The PDK used here is IHP SG13G2 with a modified .lib file: the timing, capacitance and power values were changed, while the .lef, .gds and wire RC files are unchanged. All results below are for the modified .lib, and differ from what the original PDK gives.

<file path="src/rtl/pipe_pkg.sv">
// Shared definitions for the inter-stage pipeline registers: skid FSM states,
// per-stage payload widths and the MEM/WB payload layout.
package pipe_pkg;

  typedef enum logic [1:0] {
    ST_EMPTY = 2'd0,
    ST_ONE   = 2'd1,
    ST_FULL  = 2'd2
  } skid_state_e;

  // MEM/WB payload as packed by the MEM stage; the first field lands in the MSBs.
  typedef struct packed {
    logic [31:0] ir;
    logic [31:0] pc;
    logic [31:0] r1;
    logic [31:0] r2;
    logic [4:0]  wb_reg_num;
    logic        reg_write;
    logic        lo_write;
    logic        hi_write;
  } memwb_t;

  localparam int IFID_W  = 64;
  localparam int IDEX_W  = 32 * 4 + 5 + 6;
  localparam int EXMEM_W = 32 * 4 + 5 + 3;
  localparam int MEMWB_W = $bits(memwb_t);

endpackage

</file>
<file path="src/rtl/pipe_skid_ctrl.sv">
// Handshake controller for pipe_stage_reg: state register, in_ready decode
// and load enables for the main (M) and skid (S) payload registers.
module pipe_skid_ctrl
  import pipe_pkg::*;
#(
  parameter int SKID = 1
) (
  input  logic clk,
  input  logic CLR,
  input  logic flush,
  input  logic in_valid,
  input  logic out_ready,
  output logic in_ready,
  output logic out_valid,
  output logic load_m_in,
  output logic load_m_skid,
  output logic load_s,
  output logic clear_regs
);

  skid_state_e state_q, state_d;
  logic        in_fire, out_fire;

  // NOTE: sequential state uses non-blocking (<=) so every flop samples pre-edge values.
  always_ff @(posedge clk or posedge CLR) begin
    if (CLR) state_q <= ST_EMPTY;
    else     state_q <= state_d;
  end

  // With SKID, in_ready depends only on the state register, never on out_ready.
  always_comb begin
    out_valid = (state_q != ST_EMPTY);
    if (SKID != 0) in_ready = (state_q != ST_FULL);
    else           in_ready = out_ready | (state_q == ST_EMPTY);
  end

  // NOTE: every output gets a default first, so no path through the case can infer a latch.
  always_comb begin
    state_d     = state_q;
    load_m_in   = 1'b0;
    load_m_skid = 1'b0;
    load_s      = 1'b0;
    clear_regs  = 1'b0;
    in_fire     = in_valid & in_ready;
    out_fire    = out_valid & out_ready;
    if (flush) begin
      state_d    = ST_EMPTY;
      clear_regs = 1'b1;
    end else begin
      unique case (state_q)
        ST_EMPTY: begin
          if (in_fire) begin
            state_d   = ST_ONE;
            load_m_in = 1'b1;
          end
        end
        ST_ONE: begin
          // Without SKID, in_fire in ONE implies out_fire, so FULL is unreachable.
          if (in_fire && out_fire) begin
            load_m_in = 1'b1;
          end else if (in_fire) begin
            state_d = ST_FULL;
            load_s  = 1'b1;
          end else if (out_fire) begin
            state_d = ST_EMPTY;
          end
        end
        ST_FULL: begin
          if (out_fire) begin
            state_d     = ST_ONE;
            load_m_skid = 1'b1;
          end
        end
        default: state_d = ST_EMPTY;
      endcase
    end
  end

endmodule

</file>
<file path="src/rtl/pipe_stage_reg.sv">
// Reusable inter-stage pipeline register: opaque payload with valid/ready,
// synchronous flush, optional two-entry skid buffer and a saturating stall counter.
module pipe_stage_reg
  import pipe_pkg::*;
#(
  parameter int DATA_W = 32,
  parameter int SKID   = 1,
  parameter int CNT_W  = 16
) (
  input  logic              clk,
  input  logic              CLR,
  input  logic              flush,
  input  logic              in_valid,
  output logic              in_ready,
  input  logic [DATA_W-1:0] in_data,
  output logic              out_valid,
  input  logic              out_ready,
  output logic [DATA_W-1:0] out_data,
  output logic [CNT_W-1:0]  stall_cnt
);

  localparam logic [CNT_W-1:0] CNT_MAX = '1;

  logic [DATA_W-1:0] m_q, s_q;
  logic              load_m_in, load_m_skid, load_s, clear_regs;

  pipe_skid_ctrl #(.SKID(SKID)) u_ctrl (
    .clk        (clk),
    .CLR        (CLR),
    .flush      (flush),
    .in_valid   (in_valid),
    .out_ready  (out_ready),
    .in_ready   (in_ready),
    .out_valid  (out_valid),
    .load_m_in  (load_m_in),
    .load_m_skid(load_m_skid),
    .load_s     (load_s),
    .clear_regs (clear_regs)
  );

  // NOTE: payload registers are reset on purpose: out_data must read 0 during reset.
  always_ff @(posedge clk or posedge CLR) begin
    if (CLR) begin
      m_q <= '0;
      s_q <= '0;
    end else if (clear_regs) begin
      m_q <= '0;
      s_q <= '0;
    end else begin
      if (load_m_in)        m_q <= in_data;
      else if (load_m_skid) m_q <= s_q;
      if (load_s)           s_q <= in_data;
    end
  end

  assign out_data = m_q;

  // Counts back-pressured cycles; flush deliberately leaves it alone.
  always_ff @(posedge clk or posedge CLR) begin
    if (CLR)
      stall_cnt <= '0;
    else if (out_valid && !out_ready && stall_cnt != CNT_MAX)
      stall_cnt <= stall_cnt + CNT_W'(1);
  end

endmodule

</file>
<file path="config.mk">
export PLATFORM = ihp-sg13g2
export DESIGN_NAME = pipe_stage_reg
export DESIGN_NICKNAME = d
export VERILOG_FILES = /design/src/rtl/pipe_pkg.sv /design/src/rtl/pipe_skid_ctrl.sv /design/src/rtl/pipe_stage_reg.sv
export SDC_FILE = /design/constraint.sdc
export NUM_CORES = 1
export LEC_CHECK = 0
export ABC_AREA = 1
export CAP_MARGIN = 20
export CORE_AREA = 18 18 139 112
export DETAILED_ROUTE_END_ITERATION = 7
export DIE_AREA = 0 0 157 130
export DONT_BUFFER_PORTS = 1
export LIB_FILES = /design/modified/sg13g2_stdcell_typ_1p20V_25C.lib
export PLACE_DENSITY = 0.84
export SLEW_MARGIN = 20
export SYNTH_ARGS = -nofsm -noshare
export SYNTH_HDL_FRONTEND = slang
export SYNTH_SLANG_ARGS = --single-unit
</file>
<file path="constraint.sdc">
create_clock -name clk -period 2.3 [get_ports clk]
set_input_delay 0.345 -clock clk [delete_from_list [all_inputs] [get_ports clk]]
set_output_delay 0.345 -clock clk [all_outputs]
set_load 0.02 [all_outputs]
</file>
<file path="ihp-sg13g2_excerpts/config.mk">
# Excerpt of ihp-sg13g2/config.mk
# The design's config.mk overrides what is set with ?=.
export DONT_USE_CELLS += \
sg13g2_lgcp_1 \
sg13g2_sighold \
sg13g2_slgcp_1 \
sg13g2_dfrbp_2
export MIN_ROUTING_LAYER    ?= Metal2
export MAX_ROUTING_LAYER    ?= Metal5
</file>
<file path="ihp-sg13g2_excerpts/tech.lef">
# Excerpt of ihp-sg13g2/lef/sg13g2_tech.lef
LAYER Metal1
  TYPE ROUTING ;
  DIRECTION HORIZONTAL ;
  PITCH 0.42 ;
  WIDTH 0.16 ;
END Metal1
LAYER Metal2
  TYPE ROUTING ;
  DIRECTION VERTICAL ;
  PITCH 0.48 ;
  WIDTH 0.20 ;
END Metal2
LAYER Metal3
  TYPE ROUTING ;
  DIRECTION HORIZONTAL ;
  PITCH 0.42 ;
  WIDTH 0.20 ;
END Metal3
LAYER Metal4
  TYPE ROUTING ;
  DIRECTION VERTICAL ;
  PITCH 0.48 ;
  WIDTH 0.20 ;
END Metal4
LAYER Metal5
  TYPE ROUTING ;
  DIRECTION HORIZONTAL ;
  PITCH 0.42 ;
  WIDTH 0.20 ;
END Metal5
# Excerpt of ihp-sg13g2/lef/sg13g2_stdcell.lef
SITE CoreSite
  CLASS CORE ;
  SIZE 0.48 BY 3.78 ;
END CoreSite
</file>
<file path="ihp-sg13g2_excerpts/setRC.tcl">
# Excerpt of ihp-sg13g2/setRC.tcl
# Resistance in kohm and capacitance in pF, per um of wire. Final timing uses extracted values instead.
set_layer_rc -layer Metal2 -resistance 2.53519E-03 -capacitance 1.69121E-04
set_layer_rc -layer Metal3 -resistance 1.54329E-03 -capacitance 1.82832E-04
set_layer_rc -layer Metal4 -resistance 6.31424E-04 -capacitance 1.66454E-04
set_layer_rc -layer Metal5 -resistance 6.84051E-04 -capacitance 8.57431E-05
set_wire_rc -signal -resistance 2.07259E-03 -capacitance 1.73072E-04
set_wire_rc -clock -resistance 2.48603E-03 -capacitance 1.44812E-04
</file>
<file path="ihp-sg13g2_excerpts/modified/cells.lib">
/* modified .lib (not the original values) */
/* An excerpt, not the whole library; the values are the modified ones that the flow read. It holds,
   for a selection of cell families, the type with the most instances after synthesis of the first
   run. Some cells of the worst setup path after layout of the first run are included. Delay tables
   are given for some arcs of that path, cut to the rows and columns near its slews and loads.
   Further tables are examples, with their first few index points only. Other cells, attributes and
   tables are omitted. */
/* /design/modified/sg13g2_stdcell_typ_1p20V_25C.lib (modified) */
library (sg13g2_stdcell_typ_1p20V_25C) {
  delay_model : table_lookup;
  capacitive_load_unit (1,pf);
  leakage_power_unit : "1pW";
  time_unit : "1ns";
  voltage_unit : "1V";
  nom_voltage : 1.2;
  power_lut_template (POWER_7x7ds1) {
    variable_1 : input_transition_time;
    variable_2 : total_output_net_capacitance;
  }
  lu_table_template (TIMING_DELAY_7x7ds1) {
    variable_1 : input_net_transition;
    variable_2 : total_output_net_capacitance;
  }
  power_lut_template (passive_POWER_7x1ds1) {
    variable_1 : input_transition_time;
  }
  cell (sg13g2_a22oi_1) {
    area : 10.8486;
    cell_leakage_power : 262.455;
    pin (Y) {
      direction : "output";
      function : "!((A1*A2)+(B1*B2))";
      max_capacitance : 0.3;
      timing () {
        related_pin : "A1";
        timing_sense : negative_unate;
        timing_type : combinational;
        cell_rise (TIMING_DELAY_7x7ds1) {
          index_1 ("0.0186, 0.0966");
          index_2 ("0.001, 0.0234, 0.039");
          values ( \
            "0.0383935, 0.13174, 0.195776", \
            "0.0582399, 0.155388, 0.219688" \
          );
        }
      }
      internal_power () {
        related_pin : "B2";
        rise_power (POWER_7x7ds1) {
          index_1 ("0.0186, 0.0966");
          index_2 ("0.001, 0.0234, 0.039");
          values ( \
            "0.00360572, 0.0039462, 0.00392977", \
            "0.00323674, 0.00363113, 0.00371532" \
          );
        }
      }
    }
    pin (A1) {
      direction : "input";
      capacitance : 0.00322775;
    }
    pin (A2) {
      direction : "input";
      capacitance : 0.00321952;
    }
    pin (B1) {
      direction : "input";
      capacitance : 0.00315938;
    }
    pin (B2) {
      direction : "input";
      capacitance : 0.00313601;
    }
  }
  cell (sg13g2_and3_1) {
    area : 12.7008;
    cell_leakage_power : 140.796;
    pin (X) {
      direction : "output";
      function : "(A*B*C)";
      max_capacitance : 0.3;
      timing () {
        related_pin : "A";
        timing_sense : positive_unate;
        timing_type : combinational;
        cell_rise (TIMING_DELAY_7x7ds1) {
          index_1 ("0.0186, 0.0966, 0.174");
          index_2 ("0.001, 0.0234, 0.039");
          values ( \
            "0.0485462, 0.0893743, 0.113114", \
            "0.065718, 0.106822, 0.130717", \
            "0.0782185, 0.120151, 0.144059" \
          );
        }
      }
    }
    pin (A) {
      direction : "input";
      capacitance : 0.00238358;
    }
    pin (B) {
      direction : "input";
      capacitance : 0.00236355;
    }
    pin (C) {
      direction : "input";
      capacitance : 0.00237113;
    }
  }
  cell (sg13g2_buf_1) {
    area : 7.2576;
    cell_leakage_power : 155.547;
    pin (X) {
      direction : "output";
      function : "A";
      max_capacitance : 0.3;
      timing () {
        related_pin : "A";
        timing_sense : positive_unate;
        timing_type : combinational;
        cell_fall (TIMING_DELAY_7x7ds1) {
          index_1 ("0.0186, 0.0966");
          index_2 ("0.039, 0.0648");
          values ( \
            "0.0813812, 0.114096", \
            "0.100938, 0.133679" \
          );
        }
      }
    }
    pin (A) {
      direction : "input";
      capacitance : 0.00205968;
    }
  }
  cell (sg13g2_dfrbpq_1) {
    area : 48.9888;
    cell_leakage_power : 980.191;
    pin (Q) {
      direction : "output";
      function : "IQ";
      max_capacitance : 0.3;
      timing () {
        related_pin : "CLK";
        timing_sense : non_unate;
        timing_type : rising_edge;
        cell_rise (TIMING_DELAY_7x7ds1) {
          index_1 ("0.0186, 0.0966");
          index_2 ("0.0234, 0.039, 0.0648, 0.108");
          values ( \
            "0.161736, 0.193357, 0.245822, 0.333087", \
            "0.189582, 0.221288, 0.273492, 0.360815" \
          );
        }
      }
    }
    pin (CLK) {
      direction : "input";
      capacitance : 0.00252041;
      internal_power () {
        rise_power (passive_POWER_7x1ds1) {
          index_1 ("0.0186, 0.0966");
          values ( \
            "0.013919, 0.0134322" \
          );
        }
      }
    }
    pin (D) {
      direction : "input";
      capacitance : 0.00129185;
    }
    pin (RESET_B) {
      direction : "input";
      capacitance : 0.00462886;
    }
    ff (IQ,IQN) {
      clear : "RESET_B'";
      clocked_on : "CLK";
      next_state : "D";
    }
  }
  cell (sg13g2_inv_1) {
    area : 5.4432;
    cell_leakage_power : 59.223;
    pin (Y) {
      direction : "output";
      function : "!(A)";
      max_capacitance : 0.3;
      timing () {
        related_pin : "A";
        timing_sense : negative_unate;
        timing_type : combinational;
        cell_rise (TIMING_DELAY_7x7ds1) {
          index_1 ("0.0186, 0.0966");
          index_2 ("0.001, 0.0234");
          values ( \
            "0.0168631, 0.0696155", \
            "0.0326634, 0.104451" \
          );
        }
      }
      internal_power () {
        related_pin : "A";
        rise_power (POWER_7x7ds1) {
          index_1 ("0.0186, 0.0966");
          index_2 ("0.001, 0.0234");
          values ( \
            "0.00211053, 0.00271402", \
            "0.00210991, 0.00237808" \
          );
        }
      }
    }
    pin (A) {
      direction : "input";
      capacitance : 0.00398576;
    }
  }
  cell (sg13g2_nand2_1) {
    area : 7.2576;
    cell_leakage_power : 136.493;
    pin (Y) {
      direction : "output";
      function : "!(A*B)";
      max_capacitance : 0.3;
    }
    pin (A) {
      direction : "input";
      capacitance : 0.00334768;
    }
    pin (B) {
      direction : "input";
      capacitance : 0.00345462;
    }
  }
  cell (sg13g2_nand2_2) {
    area : 10.8864;
    pin (Y) {
      direction : "output";
      function : "!(A*B)";
      max_capacitance : 0.6;
      timing () {
        related_pin : "A";
        timing_sense : negative_unate;
        timing_type : combinational;
        cell_fall (TIMING_DELAY_7x7ds1) {
          index_1 ("0.0186, 0.0966, 0.174");
          index_2 ("0.001, 0.0468, 0.078");
          values ( \
            "0.0222072, 0.10279, 0.155988", \
            "0.0389314, 0.135908, 0.189753", \
            "0.0483675, 0.164674, 0.221822" \
          );
        }
      }
    }
    pin (A) {
      direction : "input";
      capacitance : 0.00648628;
    }
    pin (B) {
      direction : "input";
      capacitance : 0.00662723;
    }
  }
  cell (sg13g2_nor2_1) {
    area : 7.2576;
    cell_leakage_power : 121.898;
    pin (Y) {
      direction : "output";
      function : "!(A+B)";
      max_capacitance : 0.3;
    }
    pin (A) {
      direction : "input";
      capacitance : 0.00316231;
    }
    pin (B) {
      direction : "input";
      capacitance : 0.00303582;
    }
  }
  cell (sg13g2_nor4_2) {
    area : 21.7728;
    pin (Y) {
      direction : "output";
      function : "!(A+B+C+D)";
      max_capacitance : 0.6;
      timing () {
        related_pin : "D";
        timing_sense : negative_unate;
        timing_type : combinational;
        cell_rise (TIMING_DELAY_7x7ds1) {
          index_1 ("0.0186, 0.0966");
          index_2 ("0.001, 0.0468");
          values ( \
            "0.0354916, 0.193751", \
            "0.0493262, 0.208353" \
          );
        }
      }
    }
    pin (A) {
      direction : "input";
      capacitance : 0.00598924;
    }
    pin (B) {
      direction : "input";
      capacitance : 0.00594585;
    }
    pin (C) {
      direction : "input";
      capacitance : 0.00589894;
    }
    pin (D) {
      direction : "input";
      capacitance : 0.00575533;
    }
  }
  cell (sg13g2_o21ai_1) {
    area : 9.072;
    cell_leakage_power : 117.775;
    pin (Y) {
      direction : "output";
      function : "!((A1+A2)*B1)";
      max_capacitance : 0.3;
      timing () {
        related_pin : "A1";
        timing_sense : negative_unate;
        timing_type : combinational;
        cell_rise (TIMING_DELAY_7x7ds1) {
          index_1 ("0.0186, 0.0966, 0.174");
          index_2 ("0.001, 0.0234");
          values ( \
            "0.0574837, 0.192319", \
            "0.0819995, 0.220188", \
            "0.0979402, 0.244038" \
          );
        }
      }
    }
    pin (A1) {
      direction : "input";
      capacitance : 0.00414701;
    }
    pin (A2) {
      direction : "input";
      capacitance : 0.00410894;
    }
    pin (B1) {
      direction : "input";
      capacitance : 0.00394784;
    }
  }
  cell (sg13g2_xnor2_1) {
    area : 14.5152;
    cell_leakage_power : 253.197;
    pin (Y) {
      direction : "output";
      function : "!(A^B)";
      max_capacitance : 0.3;
      timing () {
        related_pin : "A";
        timing_sense : non_unate;
        timing_type : combinational;
        cell_rise (TIMING_DELAY_7x7ds1) {
          index_1 ("0.0186, 0.0966");
          index_2 ("0.001, 0.0234, 0.039");
          values ( \
            "0.056028, 0.192007, 0.284637", \
            "0.0843959, 0.22514, 0.318145" \
          );
        }
      }
    }
    pin (A) {
      direction : "input";
      capacitance : 0.00545314;
    }
    pin (B) {
      direction : "input";
      capacitance : 0.00493566;
    }
  }
}
</file>
Results with the modified .lib:
# Cells and area after synthesis of the first run, for the excerpt's cell types

Instances and area:

| cell type                     | number | area of all instances (sq um) |
|---|---|---|
| dfrbpq_1                      | 82     | 4017.1 |
| inv_1                         | 71     | 386.5 |
| nand2_1                       | 51     | 370.1 |
| nor2_1                        | 48     | 348.4 |
| a22oi_1                       | 42     | 455.6 |
| o21ai_1                       | 41     | 372.0 |
| buf_1                         | 19     | 137.9 |
| xnor2_1                       | 4      | 58.1 |
| nand2_2                       | 3      | 32.7 |
| nor4_2                        | 2      | 43.5 |
| and3_1                        | 1      | 12.7 |
| types not in the excerpt (13) | 68     | 698.5 |
| total                         | 432    | 6933.0 |

# Slew, load and delay along the final worst setup path of the first run

With extracted wires. A load is pins plus wire; the timer also models wire resistance, so a delay can differ from the table's value at that load.

Path kind: register to register
Clock arrival at the launching flip-flop: 0.1662 ns

Arcs:

| cell type | pins   | edge in and out | input wire delay (ns) | slew at the input (ns) | fanout | load (pF) | arc delay (ns) |
|---|---|---|---|---|---|---|---|
| dfrbpq_1  | CLK->Q | rise->rise      | 0.0000                | 0.0171                 | 5      | 0.0529    | 0.2207 |
| nand2_2   | A->Y   | rise->fall      | 0.0002                | 0.1597                 | 4      | 0.0233    | 0.1013 |
| nor4_2    | D->Y   | fall->rise      | 0.0002                | 0.0810                 | 3      | 0.0165    | 0.1001 |
| nand2_2   | A->Y   | rise->fall      | 0.0001                | 0.1106                 | 2      | 0.0131    | 0.0672 |
| nor4_2    | D->Y   | fall->rise      | 0.0002                | 0.0507                 | 4      | 0.0243    | 0.1217 |
| nand2_2   | A->Y   | rise->fall      | 0.0003                | 0.1446                 | 3      | 0.0168    | 0.0822 |
| nor3_2    | C->Y   | fall->rise      | 0.0002                | 0.0632                 | 2      | 0.0086    | 0.0540 |
| nand2_1   | A->Y   | rise->fall      | 0.0000                | 0.0532                 | 1      | 0.0062    | 0.0514 |
| nor3_2    | C->Y   | fall->rise      | 0.0000                | 0.0454                 | 8      | 0.0380    | 0.1270 |
| nor2_2    | B->Y   | rise->fall      | 0.0006                | 0.1509                 | 6      | 0.0303    | 0.0665 |
| buf_1     | A->X   | fall->fall      | 0.0002                | 0.0454                 | 8      | 0.0586    | 0.1120 |
| nor2_2    | B->Y   | fall->rise      | 0.0014                | 0.1056                 | 1      | 0.0038    | 0.0362 |
| nor2_1    | B->Y   | rise->fall      | 0.0000                | 0.0282                 | 1      | 0.0027    | 0.0164 |

Arrival time: 1.3263 ns
Data required time: 2.3841 ns
Setup slack: 1.0578 ns

Results with the modified .lib:
==> metrics.md, run 1 <==
| Metric | Value |
|---|---|
| Mapped Cells | `432` |
| Top cells by area, synth | `dfrbpq_1 58%, a22oi_1 6.6%, inv_1 5.6%, o21ai_1 5.4%, nand2_1 5.3%` |
| Fill cells | `528` |
| Syn avg cell area | `16.05 um^2` |
| Hold Path End | `s_q[14]` |
| Seq/Total Area, Yosys | `57.94%` |
| Power Dens Cells | `655.3 nW/um^2` |
| Worst slew margin | `88.86%` |
| Worst Path Required | `2.38 ns` |
| Largest net degree at the start of global routing | `17` |
| Reg2reg path depth | `12` |
| Critical path launch point | `stall_cnt[0]` |
| Synth warn | `1` |
| Dpl hpwl | `9879 um` |
| Peak VDD IR | `11.14 mV` |
| Area leader, netlist | `dfrbpq_1` |
| Total clock sinks | `82` |
| Clock latency on the worst-skew pair | `0.17 ns` |
| First-pass GRT wire length | `19970 um` |
| Hold depth | `2` |
| Post-CTS Setup Inserts | `0` |
| Synthesized flop and latch total | `82` |
| Worst-path fanout max | `8` |
| Die Footprint | `20410 um^2` |
| Share of layout cells above drive strength 1 | `10.17%` |
| Port Buffer Count | `0` |
| Routed wire per std cell | `26.30 um` |
| Max-Cap Viols | `0` |
| Crit path time final | `1.242 ns` |
| Pins over their fanout limit | `1` |
| Setup crit start kind | `register` |
| H-tree levels | `4` |
| Min-delay src | `s_q[14]` |
| Crit share post-route | `54.01%` |
| Unrepaired setup endpoints after global routing | `false` |
| Worst setup EP type | `register` |
| Placer Congestion | `0.5064` |
| Flop-to-flop setup slack | `1.06 ns` |
| Initial antenna violation count | `0` |
| Worst r2r src | `stall_cnt[0]` |
| GR Util All Layers | `8.585%` |
| Final setup viols | `0` |
| Post-synthesis cell type count | `24` |
| Final #Nets | `507` |
| Worst min path class | `reg -> reg` |
| Top cell type's share of synthesized area | `57.94%` |
| Number of global-route vias before repair | `3124` |
| Number of remaining DRC errors | `0` |
| Via count | `3065` |
| F_max | `805.0 MHz` |
| Total core area | `10930 um^2` |
| Crit path kind | `reg -> reg` |
| Post-CTS Resized | `0` |
| N_taps | `0` |
| Die width | `157 um` |
| Die Height | `130 um` |
| Area Growth Syn to Fin | `9.131%` |
| Initial Util | `63.45%` |
| Root buffer cell | `buf_4` |
| ANT nets after route | `0` |
| Setup TNS | `0 ns` |
| Post-Place Cells | `451` |
| Mapped Nets | `469` |
| CP Data Arrival Time | `1.33 ns` |
| Clock Tree Buf Depth | `2` |
| CTS tree | `built` |
| # hold bufs at CTS | `0` |
| Status | `finished, violations left` |
| CTS Buf Count | `17` |
| I/O pin cnt | `87` |
| Drt via density | `6.359` |
| Worst Skew | `0.002795 ns` |
| Post-Route WL | `12680 um` |
| Worst r2r dst | `stall_cnt[2]` |
| Pin slew with the least headroom to its limit | `0.2794 ns` |
| Pre-Repair DR Iteration Count | `6` |
| Final non-filler cell total | `482` |
| Antenna cell count | `0` |
| Slew Limit Fails | `0` |
| Synthesized cell area | `6935 um^2` |
| Violated checks | `max-fanout violations` |
| Final hold violation count | `0` |
| DRT iter0 DRCs | `156` |
| Worst-path clk slew | `0.02 ns` |
| # rows | `24` |
| Congestion Overflow GR | `0` |
| P_leak | `351.6 nW` |
worst max-delay path by stage:
| stage | end | slack [ns] | cells after the start |
|---|---|---|---|
| floorplan | out_data[0] | 0.79 | 1 |
| global placement | out_data[0] | 1.06 | 10 |
| detailed placement | out_data[3] | 1.02 | 10 |
| CTS | stall_cnt[4] | 1.07 | 12 |
| global route | stall_cnt[7] | 0.95 | 12 |
| finish | stall_cnt[2] | 1.06 | 12 |
critical path, cell delays in order (launching register included):
cell and delay [ns]:
dfrbpq_1 0.22, nand2_2 0.10, nor4_2 0.10, nand2_2 0.07
nor4_2 0.12, nand2_2 0.08, nor3_2 0.05, nand2_1 0.05
nor3_2 0.13, nor2_2 0.07, buf_1 0.11, nor2_2 0.04
nor2_1 0.02
synthesized netlist by cell type (all sizes together):
cell and number:
nor4 5, and3 1, xnor2 4, and2 1
xor2 2, a21oi 12, nor2 59, dfrbpq 82
buf 21, nor2b 4, nor3 22, a22oi 42
nand2 54, inv 71, a221oi 2, nand2b 1
o21ai 41, nand3 8
report_power, final:
part	switching (mW)	internal (mW)	total, mW
sequential	0.248	2.76	3.01
clock	0.351	1.09	1.44
combinational	0.285	0.222	0.508
total	0.884	4.07	4.96
stage by stage:
step	setup slack (ns)	util, %	hold slack, ns	total power, mW	area (um^2)
after floorplan	0.7860	-	0.2013	3.399	6935
after global routing	0.9455	69.24	0.2236	5.116	7568
after CTS	1.074	69.24	0.2155	4.979	7568
after global placement	1.058	64.49	0.2078	3.514	7049
after detailed placement	1.017	64.49	0.2122	3.538	7049
final	1.058	69.24	0.2132	4.959	7568
cell usage in the layout, fill, tap and decap left out:
cell type and count:
and3_1 1, o21ai_1 41, nor2b_1 4, buf_8 16, nor2_1 48, nor3_2 2, nand2_1 51, nand3_1 8
nand2b_1 1, dfrbpq_1 82, a221oi_1 2, inv_1 71, buf_2 14, nand2_2 3, xor2_1 2, nor4_1 3
xnor2_1 4, nor4_2 2, buf_1 40, buf_4 1, nor3_1 20, a21oi_1 12, nor2_2 11, a22oi_1 42
and2_1 1
area by class of cell:
class	instances	area (um^2)	area share [%]
sequential	82	4017	53.08
multi-input combinational	258	2355	31.12
clock buffer	31	518.9	6.857
timing repair buffer	40	290.3	3.836
inverter	71	386.5	5.107
sequential cells by signal, indices dropped and copies added (netlist names):
name            cells
s_q                32
out_data           32
u_ctrl.state_q      2
stall_cnt          16
layer usage:
| metal | wire [um] | GRT usage [%] | vias up | part of all wire (%) |
|---|---|---|---|---|
| Metal1 | - | - | 1567 | - |
| Metal2 | 6400 | 19.90 | 1435 | 50 |
| Metal3 | 5982 | 14.87 | 63 | 47 |
| Metal4 | 297 | 0 | 0 | 2.3 |
| Metal5 | 0 | 0 | - | 0 |
cells by family after synthesis:
kind of cell              after synthesis  synth area share (%)
AOI/OAI and AO/OA                      97                 13.93
xor gates and xnor gates                6                 1.256
buffers and inverters                  92                 8.113
DFF                                    82                 57.94
and+or+nand+nor                       155                 18.76
Power figures use the tool's default switching activity.
==> run 2: changes to the inputs <==
ABC_AREA = 0   (was 1)
CORE_AREA = 18 18 142 115   (was 18 18 139 112)
DIE_AREA = 0 0 160 133   (was 0 0 157 130)
PLACE_DENSITY = 0.79   (was 0.84)
clock period = 1.2 ns   (was 2.3 ns; I/O delays follow)
Results with the modified .lib:
==> run 2 against run 1 <==
Net effect:
- the flow still finishes with violations (max-fanout violations)
- setup slack worse by 0.76 ns
- synthesized cell count shrank 4.4%
- cell area fell by 1.0%
- combinational power fell by 17%
- die area increased by 4.3%
- wire length down 1.1%
- utilization shrank 5.0 points
- first-iteration DRC count rose by 7.7%
- maximum frequency rose by 37%
- largest cell class unchanged
- clock skew about the same
- highest routed layer unchanged
==> metrics.md, run 2 <==
| Metric | Value |
|---|---|
| Total clock sinks | `82 (unchanged)` |
| Worst r2r src | `stall_cnt[0] (unchanged)` |
| Grt peak-use layer | `Metal2 (unchanged)` |
| Routing usage on Metal3 | `13.28% (was 14.87%)` |
| Via count | `2973 (was 3065)` |
| Placer Congestion | `0.5116 (was 0.5064)` |
| Critical path launch point | `stall_cnt[0] (unchanged)` |
| Initial antenna violation count | `0 (unchanged)` |
| Post-synthesis cell type count | `26 (was 24)` |
| Worst setup EP type | `register (unchanged)` |
| Dpl hpwl | `9743 um (was 9879 um)` |
| Crit share post-route | `75.48% (was 54.01%)` |
| ANT nets after route | `0 (unchanged)` |
| DRT iter0 DRCs | `168 (was 156)` |
| Worst-path clk slew | `0.02 ns (about the same)` |
| Max-Cap Viols | `0 (unchanged)` |
| Unrepaired setup endpoints after global routing | `false (unchanged)` |
| Worst Path Required | `1.29 ns (was 2.38 ns)` |
| Slew Limit Fails | `0 (unchanged)` |
| Congestion Overflow GR | `0 (unchanged)` |
| Pins over their fanout limit | `1 (unchanged)` |
| Top-count cell post-synth | `nand2_1 (was dfrbpq_1)` |
| Initial Util | `59.13% (was 63.45%)` |
| Fin area | `7492 um^2 (was 7568 um^2)` |
| Top FF cell, synth | `dfrbpq_1 (unchanged)` |
| Flop-to-flop setup slack | `0.29 ns (was 1.06 ns)` |
| Drt via density | `6.477 (was 6.359)` |
| H-tree levels | `4 (unchanged)` |
| Mapped Cells | `413 (was 432)` |
| Die Height | `133 um (was 130 um)` |
| Clock Tree Buf Depth | `2 (unchanged)` |
| Crit path time final | `0.9057 ns (was 1.242 ns)` |
| Top cell type's share of synthesized area | `58.29% (was 57.94%)` |
| Post-Place Cells | `428 (was 451)` |
| Grt Metal4 use | `0% (unchanged)` |
| Area Growth Syn to Fin | `8.687% (was 9.131%)` |
| CP Data Arrival Time | `1.00 ns (was 1.33 ns)` |
| Fill cells | `580 (was 528)` |
| Synth warn | `1 (unchanged)` |
| Worst Skew | `0.002838 ns (was 0.002795 ns)` |
| Top cells by area, synth | `dfrbpq_1 58%, nand2_1 11%, a21oi_1 5.5%, a22oi_1 4.7%, o21ai_1 4.1% (was dfrbpq_1 58%, a22oi_1 6.6%, inv_1 5.6%, o21ai_1 5.4%, nand2_1 5.3%)` |
| P_leak | `426.8 nW (was 351.6 nW)` |
| CTS tree | `built (unchanged)` |
| Post-CTS Setup Inserts | `0 (unchanged)` |
| Worst-path fanout max | `8 (unchanged)` |
| Final setup viols | `0 (unchanged)` |
| Final hold violation count | `0 (unchanged)` |
| Port Buffer Count | `0 (unchanged)` |
| GR Util Metal2 | `20.49% (was 19.90%)` |
| Setup crit start kind | `register (unchanged)` |
| Power Dens Cells | `1135 nW/um^2 (was 655.3 nW/um^2)` |
| Crit path kind | `reg -> reg (unchanged)` |
| Seq/Total Area, Yosys | `58.29% (was 57.94%)` |
| Worst hold margin | `0.04670 ns (was 0.2132 ns)` |
| # hold bufs at CTS | `0 (unchanged)` |
| Syn avg cell area | `16.69 um^2 (was 16.05 um^2)` |
| I/O pin cnt | `87 (unchanged)` |
| Synthesized flop and latch total | `82 (unchanged)` |
| # rows | `25 (was 24)` |
| Area leader, netlist | `dfrbpq_1 (unchanged)` |
| F_max | `1104 MHz (was 805.0 MHz)` |
| Setup TNS | `0 ns (unchanged)` |
| Commonest non-fill, non-tap cells in the layout | `103 x nand2_1, 82 x dfrbpq_1, 42 x a21oi_1 (was 82 x dfrbpq_1, 71 x inv_1, 51 x nand2_1)` |
| CTS Buf Count | `17 (unchanged)` |
| Die Footprint | `21280 um^2 (was 20410 um^2)` |
| Violated checks | `max-fanout violations (unchanged)` |
| Post-Route WL | `12540 um (was 12680 um)` |
| Share of layout cells above drive strength 1 | `7.843% (was 10.17%)` |
| N_taps | `0 (unchanged)` |
| Top cells by count, synth | `103 x nand2_1, 82 x dfrbpq_1, 42 x a21oi_1 (was 82 x dfrbpq_1, 71 x inv_1, 51 x nand2_1)` |
| Worst slew margin | `92.54% (was 88.86%)` |
| Number of remaining DRC errors | `0 (unchanged)` |
| Sequential Area | `4017 um^2 (unchanged)` |
| GR Util All Layers | `8.212% (was 8.585%)` |
| Pre-Repair DR Iteration Count | `4 (was 6)` |
| Min-delay src | `flush (was s_q[14])` |
| Peak VDD IR | `12.57 mV (was 11.14 mV)` |
| Die width | `160 um (was 157 um)` |
| Most common cell after layout, fill and taps aside | `nand2_1 (was dfrbpq_1)` |
| Power Total | `8.504 mW (was 4.959 mW)` |
| Synthesized cell area | `6893 um^2 (was 6935 um^2)` |
| Placed cell area | `6973 um^2 (was 7049 um^2)` |
| Pin slew with the least headroom to its limit | `0.1871 ns (was 0.2794 ns)` |
| Mapped Nets | `450 (was 469)` |
| Antenna cell count | `0 (unchanged)` |
| Routed wire per std cell | `27.32 um (was 26.30 um)` |
| First-pass GRT wire length | `19700 um (was 19970 um)` |
| Worst min path class | `in -> reg (was reg -> reg)` |
| Final non-filler cell total | `459 (was 482)` |
| Post-CTS Resized | `0 (unchanged)` |
| Total core area | `11660 um^2 (was 10930 um^2)` |
| Final #Nets | `484 (was 507)` |
| Number of global-route vias before repair | `2920 (was 3124)` |
| Status | `finished, violations left (unchanged)` |
| Largest net degree at the start of global routing | `39 (was 17)` |
| Clock latency on the worst-skew pair | `0.17 ns (about the same)` |
| Root buffer cell | `buf_4 (unchanged)` |
| Multi-input logic area | `2468 um^2 (was 2355 um^2)` |
[run 2: routing by layer]
layer	vias to the layer above	part of all wire [%]	routed length (um)
Metal3	48	46	5741
Metal4	0	1.5	182
Metal2	1391	53	6616
Metal1	1534	-	-
Metal5	-	0	0
[run 2: worst max-delay path: stages (launching register included)]
cell	delay, ns
dfrbpq_1	0.20
nand4_1	0.19
nor3_2	0.11
buf_1	0.10
nand4_1	0.11
mux2_1	0.11
[run 2: per-stage QoR]
step | util, % | setup WS [ns]
final | 64.26 | 0.2943
after floorplan | - | 0.3652
after detailed placement | 59.81 | 0.3003
after global placement | 59.81 | 0.3114
after global routing | 64.26 | 0.2185
after CTS | 64.26 | 0.2927
[run 2: path summary, 6_finish.rpt]
check                      cells past startpoint            end
max                                            5  stall_cnt[14]
min                                            1        s_q[24]
min reg2reg                                    2        s_q[24]
max in group asynchronous                      3        s_q[12]
max reg2reg                                    5  stall_cnt[14]
min in group asynchronous                      1         s_q[5]
[run 2: area by class of cell]
class                   count  share of cell area [%]
inverters                  33                   2.422
multi-input cells         271                   32.94
flip-flops and latches     82                   53.62
clock buffers              31                   6.927
repair buffers             42                   4.093
[run 2: logic make-up (layout without fill, tap and decap cells)]
family                    after synthesis  count (layout)  synth area share (%)
AOI/OAI and AO/OA                     104             104                 14.52
muxes                                   6               6                 1.580
DFF                                    82              82                 58.29
xor gates and xnor gates                6               6                 1.264
buffers and inverters                  60             106                 5.924
and+or+nand+nor                       155             155                 18.43
[run 2: where the power goes]
part	internal (mW)	switching [mW]	total, mW
Sequential	5.06	0.263	5.32
Clock	2.08	0.677	2.76
Combinational	0.184	0.239	0.424
Total	7.32	1.18	8.50
==> run 3: changes to the inputs <==
CORE_AREA = 18 18 149 119   (was 18 18 142 115)
DIE_AREA = 0 0 167 137   (was 0 0 160 133)
PLACE_DENSITY = 0.76   (was 0.79)
clock period = 0.8 ns   (was 1.2 ns; I/O delays follow)
Results with the modified .lib:
==> run 3 against run 2 <==
Net effect:
- the run ends with negative hold slack, max-fanout violations unresolved
- highest routed layer is now Metal5
- sequential share of layout area decreased by 2.2 points
- clock power increased by 50%
- via count increased by 4.7%
- critical endpoint is now stall_cnt[11]
- global-route usage increased by 0.080 points
- die area increased by 7.5%
- utilization decreased by 3.3 points
- setup slack got worse by 0.24 ns
- total power increased by 52%
==> metrics.md, run 3 (synthesis results as in run 2) <==
| Metric | Value |
|---|---|
| Placer Congestion | `0.5037 (was 0.5116)` |
| Die width | `167 um (was 160 um)` |
| Multi-input logic area | `2468 um^2 (unchanged)` |
| Slew Limit Fails | `0 (unchanged)` |
| I/O pin cnt | `87 (unchanged)` |
| First-pass GRT wire length | `21720 um (was 19700 um)` |
| Worst Skew | `0.003434 ns (was 0.002838 ns)` |
| Initial Util | `53.72% (was 59.13%)` |
| Fill cells | `657 (was 580)` |
| Crit path cell chain | `nand4_1 -> buf_1 -> nor4_2 -> buf_1 -> nand4_1 -> xnor2_1 (was nand4_1 -> nor3_2 -> buf_1 -> nand4_1 -> mux2_1)` |
| Port Buffer Count | `0 (unchanged)` |
| F_max | `1340 MHz (was 1104 MHz)` |
| Crit share post-route | `93.28% (was 75.48%)` |
| Via count | `3112 (was 2973)` |
| Largest net degree at the start of global routing | `39 (unchanged)` |
| Number of remaining DRC errors | `0 (unchanged)` |
| # rows | `26 (was 25)` |
| Power Dens Cells | `1655 nW/um^2 (was 1135 nW/um^2)` |
| Clock Tree Buf Depth | `2 (unchanged)` |
| Peak VDD IR | `35.15 mV (was 12.57 mV)` |
| Worst setup EP type | `register (unchanged)` |
| Worst slew margin | `93.73% (was 92.54%)` |
| Dpl hpwl | `10220 um (was 9743 um)` |
| Pins over their fanout limit | `1 (unchanged)` |
| Status | `finished, violations left (unchanged)` |
| N_taps | `0 (unchanged)` |
| Pre-Repair DR Iteration Count | `5 (was 4)` |
| Routed wire per std cell | `27.83 um (was 27.32 um)` |
| CTS tree | `built (unchanged)` |
| Hold depth | `1 (unchanged)` |
| Final core utilization | `60.92% (was 64.26%)` |
| CTS Buf Count | `17 (unchanged)` |
| Critical path launch point | `stall_cnt[3] (was stall_cnt[0])` |
| Most common cell after layout, fill and taps aside | `nand2_1 (unchanged)` |
| Worst-path fanout max | `3 (was 8)` |
| Congestion Overflow GR | `0 (unchanged)` |
| Share of layout cells above drive strength 1 | `10.59% (was 7.843%)` |
| Die Footprint | `22880 um^2 (was 21280 um^2)` |
| Drt via density | `6.338 (was 6.477)` |
| Pin slew with the least headroom to its limit | `0.1572 ns (was 0.1871 ns)` |
| Area Growth Syn to Fin | `13.40% (was 8.687%)` |
| ANT nets after route | `0 (unchanged)` |
| Worst Path Required | `0.88 ns (was 1.29 ns)` |
| Post-Route WL | `13660 um (was 12540 um)` |
| Min-delay src | `flush (unchanged)` |
| Worst-path clk slew | `0.02 ns (about the same)` |
| Total core area | `12830 um^2 (was 11660 um^2)` |
| Worst hold margin | `-0.003459 ns (was 0.04670 ns)` |
| Critical-path top delay cell | `dfrbpq_1 (unchanged)` |
| Total clock sinks | `82 (unchanged)` |
| CP Data Arrival Time | `0.82 ns (was 1.00 ns)` |
| CP Buf/Inv Count | `2 (was 1)` |
| Number of global-route vias before repair | `3217 (was 2920)` |
| Max-Cap Viols | `0 (unchanged)` |
| Root buffer cell | `buf_4 (unchanged)` |
| Worst r2r src | `stall_cnt[3] (was stall_cnt[0])` |
| Crit. path cell count | `6 (was 5)` |
| Fin area | `7816 um^2 (was 7492 um^2)` |
| Initial antenna violation count | `0 (unchanged)` |
| DRT iter0 DRCs | `203 (was 168)` |
| Placed cell area | `7225 um^2 (was 6973 um^2)` |
| Commonest non-fill, non-tap cells in the layout | `103 x nand2_1, 82 x dfrbpq_1, 54 x buf_1 (was 103 x nand2_1, 82 x dfrbpq_1, 42 x a21oi_1)` |
| Clock latency on the worst-skew pair | `0.17 ns (about the same)` |
| Family with the most delay on the worst path | `simple AND/OR/NAND/NOR gates (unchanged)` |
| Antenna cell count | `0 (unchanged)` |
| Worst min path class | `in -> reg (unchanged)` |
| Final setup viols | `0 (unchanged)` |
| Die Height | `137 um (was 133 um)` |
| H-tree levels | `4 (unchanged)` |
| Sequential Area | `4017 um^2 (unchanged)` |
| GR Util All Layers | `8.292% (was 8.212%)` |
| Crit path time final | `0.7462 ns (was 0.9057 ns)` |
| Final #Nets | `516 (was 484)` |
| Crit path kind | `reg -> reg (unchanged)` |
| P_leak | `503.1 nW (was 426.8 nW)` |
| Max incr delay on CP | `0.13 ns (was 0.20 ns)` |
| Violated checks | `negative hold slack, max-fanout violations (was max-fanout violations)` |
| Setup crit start kind | `register (unchanged)` |
| Reg2reg path depth | `6 (was 5)` |
| Final hold violation count | `7 (was 0)` |
==> run 3: worst reg2reg max path: stages (launching register included) <==
cell      delay, ns
dfrbpq_1       0.13
nand4_1        0.09
buf_1          0.07
nor4_2         0.10
buf_1          0.05
nand4_1        0.10
xnor2_1        0.11
==> run 3: worst paths after layout <==
kind                            endpoint  slack [ns]
max                        stall_cnt[11]        0.05
min                               s_q[2]      -0.003
max reg2reg                stall_cnt[11]        0.05
min reg2reg                      s_q[11]        0.21
max in group asynchronous        s_q[17]        0.47
min in group asynchronous  stall_cnt[15]        0.10
==> run 3: what timing repair did <==
| action | CTS | global route |
|---|---|---|
| setup buffers | 0 | 3 |
| hold buffers | 2 | 1 |
| resized for setup | 0 | 1 |
| endpoints found under the setup margin | 0 | 4 |
| endpoints found under the hold margin | 1 | 1 |
==> run 3: power by group <==
| part | total [mW] | internal, mW | switching, mW |
|---|---|---|---|
| logic | 0.965 | 0.398 | 0.568 |
| clock network | 4.15 | 3.13 | 1.03 |
| registers | 7.82 | 7.58 | 0.236 |
==> run 3: stage by stage <==
stage               cells  power [mW]  worst slack [ns]  hold WS, ns   TNS [ns]
floorplan             413       8.528           0.01992       0.1904          0
global placement      454       8.771           0.08467       0.1793          0
detailed placement    454       8.802           0.05365       0.1825          0
CTS                   487       12.99           0.05150     0.005409          0
global route          491       13.27         -0.004429     0.001326  -0.005082
finish                491       12.94           0.05379    -0.003459          0
==> run 3: final cells by class <==
| cell class | instances | share of cell area (%) |
|---|---|---|
| inverters | 33 | 2.321 |
| multi-input cells | 271 | 31.57 |
| repair buffers | 74 | 8.078 |
| clock buffers | 31 | 6.639 |
| flip-flops and latches | 82 | 51.39 |
==> run 3: layer usage <==
layer | wire length, um | share of wire [%] | GRT usage, % | vias up
Metal1 | - | - | - | 1599
Metal2 | 6898 | 50 | 19.79 | 1460
Metal3 | 6576 | 48 | 14.01 | 51
Metal4 | 181 | 1.3 | 0 | 2
Metal5 | 6 | 0.044 | 0 | -
